===== config.mk =====
export PLATFORM = asap7
export DESIGN_NAME = result_bcd_display
export DESIGN_NICKNAME = d
export VERILOG_FILES = /design/src/rtl/result_bcd_display.sv
export SDC_FILE = /design/constraint.sdc
export NUM_CORES = 1
export LEC_CHECK = 0
export BUFFER_PORTS_ARGS = -buffer_cell BUFx2_ASAP7_75t_R
export CAP_MARGIN = 40
export CORE_ASPECT_RATIO = 1.5
export CORE_MARGIN = 2
export CORE_UTILIZATION = 40
export CORNER = BC
export CTS_CLUSTER_SIZE = 24
export DETAILED_ROUTE_END_ITERATION = 16
export REMOVE_ABC_BUFFERS = 1
export SYNTH_ARGS = -nofsm -noshare
export SYNTH_HDL_FRONTEND = slang
export SYNTH_SLANG_ARGS = --single-unit
export TNS_END_PERCENT = 30

===== constraint.sdc =====
# times in ps, capacitances in fF
create_clock -name CLK -period 240 [get_ports CLK]
set_input_delay 24 -clock CLK [delete_from_list [all_inputs] [get_ports CLK]]
set_output_delay 24 -clock CLK [all_outputs]
set_load 2 [all_outputs]

===== src/rtl/result_bcd_display.sv =====
// result_bcd_display: converts the accumulator result to three BCD digits
// with an iterative double-dabble converter. It also drives four active-low
// 7-segment digits (sign, hundreds, tens, ones) with leading-zero blanking.
module result_bcd_display #(
    parameter int WIDTH = 8
) (
    input  logic             CLK,
    input  logic             RESET,
    input  logic             START,
    input  logic             SIGNED_MODE,
    input  logic [WIDTH-1:0] VALUE,
    input  logic             OVERFLOW_IN,
    output logic             BUSY,
    output logic             DONE,
    output logic [3:0]       BCD_HUN,
    output logic [3:0]       BCD_TEN,
    output logic [3:0]       BCD_ONE,
    output logic             NEG,
    output logic             ERR,
    output logic [6:0]       HEX_SIGN,
    output logic [6:0]       HEX_HUN,
    output logic [6:0]       HEX_TEN,
    output logic [6:0]       HEX_ONE
);

    localparam logic [6:0] SEG_BLANK = 7'h7F;
    localparam logic [6:0] SEG_ZERO  = 7'b1000000;
    localparam logic [6:0] SEG_MINUS = 7'b0111111;
    localparam logic [6:0] SEG_E     = 7'b0000110;

    typedef enum logic [1:0] {IDLE, SHIFT, LATCH} state_t;

    state_t             state, state_next;
    logic               load, shift_en, latch_en;
    logic [WIDTH+11:0]  shreg;
    logic [2:0]         cnt;
    logic               neg_pend, err_pend;

    logic signed [WIDTH:0] val_ext;
    logic                  neg_now;
    logic [WIDTH-1:0]      mag;
    logic [3:0]            hun_d, ten_d, one_d;
    logic [6:0]            seg_sign, seg_hun, seg_ten, seg_one;

    // Add 3 to a BCD nibble that would overflow past 9 after doubling.
    function automatic logic [3:0] add3(input logic [3:0] d);
        return (d >= 4'd5) ? d + 4'd3 : d;
    endfunction

    // One double-dabble iteration: adjust the three BCD nibbles, then shift left.
    function automatic logic [WIDTH+11:0] dabble_step(input logic [WIDTH+11:0] s);
        logic [WIDTH+11:0] t;
        t = s;
        t[WIDTH+3:WIDTH]    = add3(s[WIDTH+3:WIDTH]);
        t[WIDTH+7:WIDTH+4]  = add3(s[WIDTH+7:WIDTH+4]);
        t[WIDTH+11:WIDTH+8] = add3(s[WIDTH+11:WIDTH+8]);
        return {t[WIDTH+10:0], 1'b0};
    endfunction

    // Active-low segment pattern for a decimal digit, bit0 = a .. bit6 = g.
    function automatic logic [6:0] seg7(input logic [3:0] d);
        case (d)
            4'd0:    return 7'b1000000;
            4'd1:    return 7'b1111001;
            4'd2:    return 7'b0100100;
            4'd3:    return 7'b0110000;
            4'd4:    return 7'b0011001;
            4'd5:    return 7'b0010010;
            4'd6:    return 7'b0000010;
            4'd7:    return 7'b1111000;
            4'd8:    return 7'b0000000;
            4'd9:    return 7'b0010000;
            default: return SEG_BLANK;
        endcase
    endfunction

    // Magnitude of the incoming value; 8'h80 in signed mode becomes 128.
    always_comb begin
        val_ext = SIGNED_MODE ? {VALUE[WIDTH-1], VALUE} : {1'b0, VALUE};
        neg_now = val_ext[WIDTH];
        mag     = neg_now ? WIDTH'(-val_ext) : val_ext[WIDTH-1:0];
    end

    // Digit extraction and display encoding with leading-zero blanking.
    always_comb begin
        hun_d    = shreg[WIDTH+11:WIDTH+8];
        ten_d    = shreg[WIDTH+7:WIDTH+4];
        one_d    = shreg[WIDTH+3:WIDTH];
        seg_hun  = (hun_d == 4'd0) ? SEG_BLANK : seg7(hun_d);
        seg_ten  = (hun_d == 4'd0 && ten_d == 4'd0) ? SEG_BLANK : seg7(ten_d);
        seg_one  = seg7(one_d);
        seg_sign = err_pend ? SEG_E : (neg_pend ? SEG_MINUS : SEG_BLANK);
    end

    // State register.
    always_ff @(posedge CLK or posedge RESET) begin
        if (RESET) state <= IDLE;
        else       state <= state_next;
    end

    // Next-state logic and per-state strobes.
    always_comb begin
        state_next = state;
        load       = 1'b0;
        shift_en   = 1'b0;
        latch_en   = 1'b0;
        case (state)
            IDLE: begin
                if (START) begin
                    load       = 1'b1;
                    state_next = SHIFT;
                end
            end
            SHIFT: begin
                shift_en = 1'b1;
                if (cnt == 3'd7) state_next = LATCH;
            end
            LATCH: begin
                latch_en   = 1'b1;
                state_next = IDLE;
            end
            default: state_next = IDLE;
        endcase
    end

    // Conversion datapath: capture on accept, shift-add-3 while converting.
    always_ff @(posedge CLK or posedge RESET) begin
        if (RESET) begin
            shreg    <= '0;
            cnt      <= '0;
            neg_pend <= 1'b0;
            err_pend <= 1'b0;
        end else if (load) begin
            shreg    <= {12'b0, mag};
            cnt      <= '0;
            neg_pend <= neg_now;
            err_pend <= OVERFLOW_IN;
        end else if (shift_en) begin
            shreg <= dabble_step(shreg);
            cnt   <= cnt + 3'd1;
        end
    end

    // Handshake flags and output registers, updated only when a result latches.
    always_ff @(posedge CLK or posedge RESET) begin
        if (RESET) begin
            BUSY     <= 1'b0;
            DONE     <= 1'b0;
            NEG      <= 1'b0;
            ERR      <= 1'b0;
            BCD_HUN  <= '0;
            BCD_TEN  <= '0;
            BCD_ONE  <= '0;
            HEX_SIGN <= SEG_BLANK;
            HEX_HUN  <= SEG_BLANK;
            HEX_TEN  <= SEG_BLANK;
            HEX_ONE  <= SEG_ZERO;
        end else begin
            BUSY <= (state_next != IDLE);
            DONE <= latch_en;
            if (latch_en) begin
                NEG      <= neg_pend;
                ERR      <= err_pend;
                BCD_HUN  <= hun_d;
                BCD_TEN  <= ten_d;
                BCD_ONE  <= one_d;
                HEX_SIGN <= seg_sign;
                HEX_HUN  <= seg_hun;
                HEX_TEN  <= seg_ten;
                HEX_ONE  <= seg_one;
            end
        end
    end

endmodule


==> results of run 1 <==
[metrics by stage]
stage	hold slack, ps	setup TNS [ps]
global placement	38.0	0
finish	2.24	0
global route	1.53	0
detailed placement	38.2	0
CTS	2.10	0
floorplan	25.9	-124
[logic make-up (layout without fill, tap and decap cells)]
logic type | Yosys count | in the layout | share of synthesized area
buffers and inverters | 94 | 149 | 0.104
other | 1 | 68 | 0.000820
xor gates and xnor gates | 9 | 9 | 0.0270
AOI/OAI and AO/OA | 126 | 126 | 0.263
and+or+nand+nor | 79 | 79 | 0.137
DFF | 66 | 66 | 0.469
[flip-flops by register name, indices dropped and copies added (netlist names), 2 cells and up]
name	cells
HEX_SIGN	2
cnt	3
BCD_ONE	4
HEX_TEN	7
BCD_TEN	4
HEX_ONE	7
BCD_HUN	4
state	2
shreg	20
HEX_HUN	7
[worst paths after layout]
kind	startpoint	to	slack (ps)	depth (start not counted)
max	state[0]	shreg[2]	28	5
min	RESET	BCD_HUN[2]	2	3
max reg2reg	state[0]	shreg[2]	28	5
min reg2reg	HEX_TEN[5]	HEX_TEN[5]	38	1
max in group asynchronous	RESET	HEX_TEN[4]	145	4
min in group CLK	VALUE[3]	shreg[3]	5	3
[routing by layer]
metal / share of wire / vias up
M7: 0 / -
M6: 0 / 0
M5: 0.038 / 0
M4: 0.060 / 37
M3: 0.53 / 143
M2: 0.37 / 2099
M1: - / 1434
[power by group]
group | internal, W | leakage, nW | total (W) | switching [W]
sequential | 0.000660 | 7.46 | 0.000869 | 0.000210
combinational | 0.000537 | 19.9 | 0.00107 | 0.000532
clock | 0.000215 | 1.72 | 0.000357 | 0.000142
[worst register-to-register path: stages (launching register included)]
cell and delay [ps]:
DFFASRHQNx1 63, INVx3 23, OAI21x1 55, INVx3 28, OAI22x1 16, AO21x1 14
[synth_stat cells (3+ instances only)]
cell type / n
DFFASRHQNx1: 66
INVx1: 57
AO21x1: 33
OA21x2: 25
BUFx2: 23
OR3x1: 21
AOI21x1: 18
AND3x1: 14
OAI21x1: 14
NAND2x1: 12
AND2x2: 11
AO32x1: 9
OA211x2: 7
XNOR2x2: 7
AND4x1: 6
OAI22x1: 6
BUFx3: 5
NOR2x1: 5
AO221x1: 4
AO22x1: 4
AOI22x1: 3
BUFx6f: 3
INVx3: 3
OR2x2: 3
[layout make-up]
cell class	count	area, um^2
Clock buffer	16	2.10
Inverter	62	2.87
Sequential cell	66	25.0
Timing Repair Buffer	71	5.66
Multi-Input combinational cell	214	22.8
Tap cell	102	2.97
Tie cell	68	2.97
Fill cell	748	64.3
==> metrics.cfg, run 1 <==
[finish]
n_antenna_cell = 0
fin_nets = 505
post-route-util = 0.500
syn_to_final_growth_pct = 20.6
drive_above_1_share = 0.304
layout_commonest_cell = TIEHIx1
final_area_um2 = 64.4
mostFrequentLayoutCells = 68 x TIEHIx1, 66 x DFFASRHQNx1, 63 x BUFx2
layoutNonFillerInstCount = 599

[hold_path]
hold_class = primary input to async pin

[route]
ant_nets = 0
m4_length_um = 62
wirelength_um = 1040
via_count = 3713
m2_length_um = 383
drc = 0
dr_wl_m3_um = 552
routedWlPerCell_um = 1.73
dr.pass1.iters = 3
routed_via_density = 6.20
initialDrtViolationCount = 107

[place]
gp_congestion = 0.545
dp_cells = 575
dpl.hpwl_um = 748
place_ws_ps = 33.4
placed_cell_area_um2 = 61.7
port_buffers = 54

[floorplanning]
die_h_um = 18.1
initial_utilization = 0.415
ioPinCount = 57
dieArea_um2 = 244
coreArea_um2 = 129
rows = 51
fp.dieW_um = 13.4

[clock_tree]
clk_pin_slew_ps = 15
cts_sinks = 66
cts_resized = 0
clock_latency_ps = 46
ctsHoldBuffers = 8
h-tree-depth = 3
cts_tree = built
root_buffer = BUFx4
cts_setup_buffers = 0
tritoncts.num_buffers = 9
clockBufferDepth = 2

[sta]
setup_viol = 0
slew_viol_final = 0
fmax_mhz = 4720
period_minus_slack_ps = 212
fin_skew_ps = 2.67
slew_headroom = 0.685
worst_pin_slew_ps = 101
hold_violations = 0
finalCritPeriodShare = 0.883
fin_ws_ps = 28.0
rsz0062_at_grt = false

[setup_path]
slowest_delay_ps = 63
critPathRequiredTime_ps = 272
endpoint_kind = flip-flop
critPathKind = flip-flop to flip-flop
path_max_fanout = 19
cpMaxStageDelayCell = DFFASRHQNx1
cp_data_arrival_time_ps = 244
crit_buf_inv = 2
crit_top_cell = INVx3
cp_cell_sequence = INVx3 > OAI21x1 > INVx3 > OAI22x1 > AO21x1
startpoint_type = flip-flop
cp_top_family = compound AO/OA/AOI/OAI gates

[grt]
grt_pass1_wl_um = 1730
track_usage = 0.0537
grtUsagem4 = 0.0177
m3_usage = 0.114
grt_pass1_vias = 3461
overflow = 0
grt_max_degree = 49
gr-usage-m2 = 0.109
top_usage_layer = M3

[synth]
synth_area_leader_cell = DFFASRHQNx1
synth-main-ff-cell = DFFASRHQNx1
syn_area_um2 = 53.4
syn_area_per_cell_um2 = 0.142
ys_ff_latch = 66
synthDistinctLibCells = 37
synthTopCellsByArea = DFFASRHQNx1 47%, AO21x1 5.4%, OA21x2 4.8%, INVx1 4.7%, AOI21x1 3.9%
yosys_warnings = 1
async_reset_ff_frac = 1.00
synth.top_cell.area_share = 0.469
seq_area_frac_synth = 0.469
synthCells = 375

[power_and_ir_drop]
peakVddDrop_v = 0.00686
p_leak_nw = 29.1
power.density_mw_per_mm2 = 35700
p_total_w = 0.00230

[run]
drv_cap = 0

[outcome]
status = finished, final reports clean

Note: power is estimated with default switching activity, not from simulation.
==> run 2, diff against run 1 <==
Settings changed: PLACE_DENSITY set to 0.69.
Clock period 240 ps to 255 ps, I/O delays scaled along.
==> run 2 against run 1 <==
Against the previous run:
- clock power down 7.6%
- global-route usage shrank 0.051 points
- critical path depth stayed put
- clock skew shrank 0.23 ps
- non-clock buffer count is 5 lower
- via count decreased by 0.13%
- die area did not move
- fmax up 2.0%
- critical path type unchanged
- largest cell class unchanged
==> metrics.cfg, run 2 (same netlist as run 1, synthesis figures left out) <==
[clock_tree]
clk_pin_slew_ps = 15  ; about the same
cts_sinks = 66  ; unchanged
clockBufferDepth = 2  ; unchanged
clock_latency_ps = 46  ; about the same
h-tree-depth = 3  ; unchanged
cts_tree = built  ; unchanged
root_buffer = BUFx4  ; unchanged
tritoncts.num_buffers = 9  ; unchanged

[sta]
worst_pin_slew_ps = 146  ; was 101 ps
fmax_mhz = 4810  ; was 4720 MHz
rsz0062_at_grt = false  ; unchanged
period_minus_slack_ps = 208  ; was 212 ps
setup_viol = 0  ; unchanged
hold_violations = 0  ; unchanged
fin_skew_ps = 2.44  ; was 2.67 ps
holdWs_ps = 1.64  ; was 2.24 ps
slew_headroom = 0.543  ; was 0.685
finalCritPeriodShare = 0.815  ; was 0.883
slew_viol_final = 0  ; unchanged

[finish]
layout_commonest_cell = TIEHIx1  ; unchanged
largest-register = shreg  ; unchanged
drive_above_1_share = 0.297  ; was 0.304
n_antenna_cell = 0  ; unchanged
layoutNonFillerInstCount = 594  ; was 599
largest_register_ffs = 20  ; unchanged
syn_to_final_growth_pct = 19.1  ; was 20.6%
fin_nets = 500  ; was 505
post-route-util = 0.494  ; was 0.500
mostFrequentLayoutCells = 68 x TIEHIx1, 66 x DFFASRHQNx1, 62 x BUFx2  ; was 68 x TIEHIx1, 66 x DFFASRHQNx1, 63 x BUFx2

[grt]
grt_pass1_vias = 3473  ; was 3461
overflow = 0  ; unchanged
track_usage = 0.0532  ; was 0.0537
grt_pass1_wl_um = 1710  ; was 1730 um
grt_max_degree = 40  ; was 49

[floorplanning]
rows = 51  ; unchanged
coreArea_um2 = 129  ; unchanged
ioPinCount = 57  ; unchanged
initial_utilization = 0.415  ; unchanged
die_h_um = 18.1  ; unchanged
fp.dieW_um = 13.4  ; unchanged
dieArea_um2 = 244  ; unchanged

[setup_path]
cp-endpoint = shreg[2]  ; unchanged
startpoint_type = flip-flop  ; unchanged
timing.rr.start = state[0]  ; unchanged
rr_endpoint = shreg[2]  ; unchanged
rrSetupSlack_ps = 47  ; was 28 ps
critPathKind = flip-flop to flip-flop  ; unchanged
cp_data_arrival_time_ps = 241  ; was 244 ps
crit_start = state[0]  ; unchanged
path_max_fanout = 19  ; unchanged
critPathRequiredTime_ps = 288  ; was 272 ps
reg2reg_depth = 5  ; unchanged
endpoint_kind = flip-flop  ; unchanged

[place]
dp_cells = 573  ; was 575
dpl.hpwl_um = 778  ; was 748 um
port_buffers = 54  ; unchanged
gp_congestion = 0.555  ; was 0.545

[route]
ant_nets = 0  ; unchanged
routed_via_density = 6.24  ; was 6.20
via_count = 3708  ; was 3713
wirelength_um = 1050  ; was 1040 um
initialDrtViolationCount = 111  ; was 107
routedWlPerCell_um = 1.77  ; was 1.73 um
drc = 0  ; unchanged
dr.pass1.iters = 4  ; was 3

[run]
drv_cap = 0  ; unchanged

[hold_path]
hold_class = primary input to flip-flop  ; was primary input to async pin

[power_and_ir_drop]
power.density_mw_per_mm2 = 33800  ; was 35700 mW/mm^2
p_leak_nw = 28.2  ; was 29.1 nW
peakVddDrop_v = 0.00629  ; was 0.00686 V
p_total_w = 0.00215  ; was 0.00230 W

[outcome]
status = finished, final reports clean  ; unchanged

[run 2: cell count changes in the layout (fill, tap and decap cells not counted), sizes merged]
cell	change
BUF	-5
[run 2: repair_timing]
action	CTS	global route
endpoints found under the hold margin	5	0
setup buffers	0	0
gates resized for setup	0	0
hold buffers	5	0
[run 2: layer usage]
metal,track usage,wire (um),vias to the layer above
M5,0.0195,37,0
M2,0.104,360,2074
M3,0.117,579,164
M6,0,0,0
M4,0.0164,72,46
M1,-,-,1424
M7,0,0,-
[run 2: worst max-delay path, stage by stage, from the launching register on]
cell and delay, ps:
DFFASRHQNx1 63, INVx3 22, OAI21x1 52, INVx3 26, OAI22x1 14, AO21x1 14
[run 2: worst min-delay path by stage]
stage / start / to / depth (start not counted)
after global placement: HEX_TEN[5] / HEX_TEN[5] / 1
after CTS: VALUE[7] / shreg[7] / 4
after global routing: VALUE[5] / shreg[5] / 3
after floorplan: VALUE[0] / shreg[0] / 1
after detailed placement: shreg[7] / shreg[8] / 1
final: VALUE[5] / shreg[5] / 3
[run 2: where the power goes]
part / leakage [nW] / total (W) / switching [W] / internal [W]
registers: 7.46 / 0.000831 / 0.000209 / 0.000621
logic: 19.0 / 0.000989 / 0.000493 / 0.000496
clock network: 1.65 / 0.000330 / 0.000135 / 0.000195
total: 28.2 / 0.00215 / 0.000837 / 0.00131
[run 2: final cells by class]
type	count	area (um^2)
clock buffer	16	2.01
fill	691	65.1
inverter	62	2.87
multi-input combinational	214	22.8
sequential	66	25.0
tap	102	2.97
tie	68	2.97
timing repair buffer	66	4.91
[run 2: through the flow]
| stage | TNS [ps] | setup slack (ps) | area (um^2) |
|---|---|---|---|
| after CTS | 0 | 47.4 | 63.5 |
| after global routing | 0 | 37.8 | 63.5 |
| after global placement | 0 | 53.5 | 61.2 |
| after floorplan | -20.0 | -3.78 | 53.6 |
| after detailed placement | 0 | 50.7 | 61.2 |
| final | 0 | 47.2 | 63.5 |
==> run 3, diff against run 2 <==
Settings changed: PLACE_DENSITY 0.69 to 0.71.
Clock period 255 ps to 170 ps, I/O delays scaled along.
==> run 3 against run 2 <==
Against the previous run:
- combinational power rose by 69%
- die area did not move
- cell area rose by 4.2%
- count of clock-buffer cells in the layout fell by 3
- largest power group unchanged
- highest routed layer is now M7
==> metrics.cfg, run 3 (same netlist as run 1, synthesis figures left out) <==
[outcome]
status = finished, final reports clean  ; unchanged

[finish]
multi_input_area_um2 = 22.8  ; unchanged
largest_register_ffs = 20  ; unchanged
fillerInstances = 728  ; was 691
n_antenna_cell = 0  ; unchanged
regArea_um2 = 25.0  ; unchanged
syn_to_final_growth_pct = 24.0  ; was 19.1%
mostFrequentLayoutCells = 68 x TIEHIx1, 66 x DFFASRHQNx1, 65 x BUFx2  ; was 68 x TIEHIx1, 66 x DFFASRHQNx1, 62 x BUFx2
fin_nets = 528  ; was 500
largest-register = shreg  ; unchanged
layout_commonest_cell = TIEHIx1  ; unchanged
drive_above_1_share = 0.335  ; was 0.297

[setup_path]
cp_data_arrival_time_ps = 199  ; was 241 ps
startpoint_type = flip-flop  ; unchanged
critPathRequiredTime_ps = 203  ; was 288 ps
path_max_fanout = 24  ; was 19
critPathKind = flip-flop to flip-flop  ; unchanged
endpoint_kind = flip-flop  ; unchanged

[grt]
overflow = 0  ; unchanged
grt_max_degree = 28  ; was 40
grt_pass1_wl_um = 1760  ; was 1710 um
track_usage = 0.0550  ; was 0.0532
grt_pass1_vias = 3691  ; was 3473

[route]
initialDrtViolationCount = 128  ; was 111
via_count = 3839  ; was 3708
dr.pass1.iters = 4  ; unchanged
m4_length_um = 69  ; was 72 um
dr_wl_m3_um = 596  ; was 579 um
drc = 0  ; unchanged
ant_nets = 0  ; unchanged
routed_via_density = 6.17  ; was 6.24
wirelength_um = 1070  ; was 1050 um
m2_length_um = 357  ; was 360 um
routedWlPerCell_um = 1.72  ; was 1.77 um

[clock_tree]
clk_pin_slew_ps = 16  ; was 15 ps
tritoncts.num_buffers = 9  ; unchanged
cts_sinks = 66  ; unchanged
h-tree-depth = 3  ; unchanged
cts_tree = built  ; unchanged
clockBufferDepth = 2  ; unchanged
root_buffer = BUFx4  ; unchanged
clock_latency_ps = 47  ; was 46 ps

[sta]
fin_skew_ps = 2.88  ; was 2.44 ps
fmax_mhz = 6040  ; was 4810 MHz
slew_headroom = 0.781  ; was 0.543
fin_ws_ps = 4.45  ; was 47.2 ps
worst_pin_slew_ps = 70.0  ; was 146 ps
period_minus_slack_ps = 166  ; was 208 ps
finalCritPeriodShare = 0.974  ; was 0.815
setup_viol = 0  ; unchanged
totalNegativeSetupSlack_ps = 0  ; unchanged
slew_viol_final = 0  ; unchanged
hold_violations = 0  ; unchanged
rsz0062_at_grt = false  ; unchanged

[floorplanning]
ioPinCount = 57  ; unchanged
rows = 51  ; unchanged
fp.dieW_um = 13.4  ; unchanged
initial_utilization = 0.415  ; unchanged
coreArea_um2 = 129  ; unchanged
die_h_um = 18.1  ; unchanged
dieArea_um2 = 244  ; unchanged

[place]
place_ws_ps = -5.60  ; was 50.7 ps
port_buffers = 54  ; unchanged
gp_congestion = 0.572  ; was 0.555
dpl.hpwl_um = 828  ; was 778 um

[power_and_ir_drop]
p_leak_nw = 31.1  ; was 28.2 nW
peakVddDrop_v = 0.0106  ; was 0.00629 V
power.density_mw_per_mm2 = 50100  ; was 33800 mW/mm^2

[hold_path]
hold_class = primary input to flip-flop  ; unchanged

[run]
drv_cap = 0  ; unchanged

==> run 3: changes by cell type in the layout (fill, tap and decap cells not counted), sizes merged <==
cell	previous run	this run
BUF	82	107
INV	62	65
==> run 3: power by group <==
group / internal (W) / total, W / switching, W
clock network: 0.000266 / 0.000481 / 0.000215
registers: 0.000931 / 0.00116 / 0.000231
logic: 0.000826 / 0.00167 / 0.000847
==> run 3: what timing repair did <==
action | in CTS | in global routing
hold endpoints to repair | 21 | 0
setup buffers | 1 | 0
endpoints found under the setup margin | 12 | 3
gates cloned | 0 | 0
pin swaps | 0 | 1
gates resized for setup | 0 | 1
hold buffers | 11 | 0
==> run 3: per-layer routing <==
| metal | share of wire | global-route usage | vias up |
|---|---|---|---|
| M1 | - | - | 1480 |
| M2 | 0.33 | 0.103 | 2108 |
| M3 | 0.56 | 0.124 | 196 |
| M4 | 0.065 | 0.0160 | 51 |
| M5 | 0.039 | 0.0210 | 2 |
| M6 | 0 | 0.000506 | 2 |
| M7 | 0.00094 | 0.000704 | - |
==> run 3: metrics by stage <==
stage	power [W]	instance area, um^2	std cells	hold WS, ps	util
2_1_floorplan	0.00239	53.6	410	18.9	-
3_3_place_gp	0.00282	63.3	594	30.5	0.492
5_1_grt	0.00345	66.2	622	0.0851	0.515
3_5_place_dp	0.00285	63.3	594	30.6	0.492
4_1_cts	0.00333	66.1	622	0.907	0.514
6_report	0.00332	66.2	622	1.77	0.515
==> run 3: path summary, 6_finish.rpt <==
| check | startpoint | end | slack (ps) | cells after the start |
|---|---|---|---|---|
| max in group asynchronous | RESET | HEX_SIGN[5] | 105 | 5 |
| min in group asynchronous | RESET | shreg[17] | 5 | 4 |
| setup reg to reg | state[0] | HEX_HUN[3] | 4 | 5 |
| setup / recovery | state[0] | HEX_HUN[3] | 4 | 5 |
| hold / removal | VALUE[7] | neg_pend | 2 | 3 |
| hold reg to reg | HEX_HUN[5] | HEX_HUN[5] | 38 | 1 |
==> run 3: critical path, cell delays in order, from the launching register on <==
cell,delay (ps)
DFFASRHQNx1,53
BUFx3,22
NAND2x2,11
BUFx6f,24
AND2x2,21
AO31x2,17
==> run 3: layout make-up <==
cell class | instances | share of cell area
timing repair buffer | 94 | 0.115
tie | 68 | 0.0449
clock buffer | 13 | 0.0262
inverter | 62 | 0.0434
tap | 102 | 0.0449
clock inverter | 3 | 0.00330
sequential | 66 | 0.378
multi-input combinational | 214 | 0.344
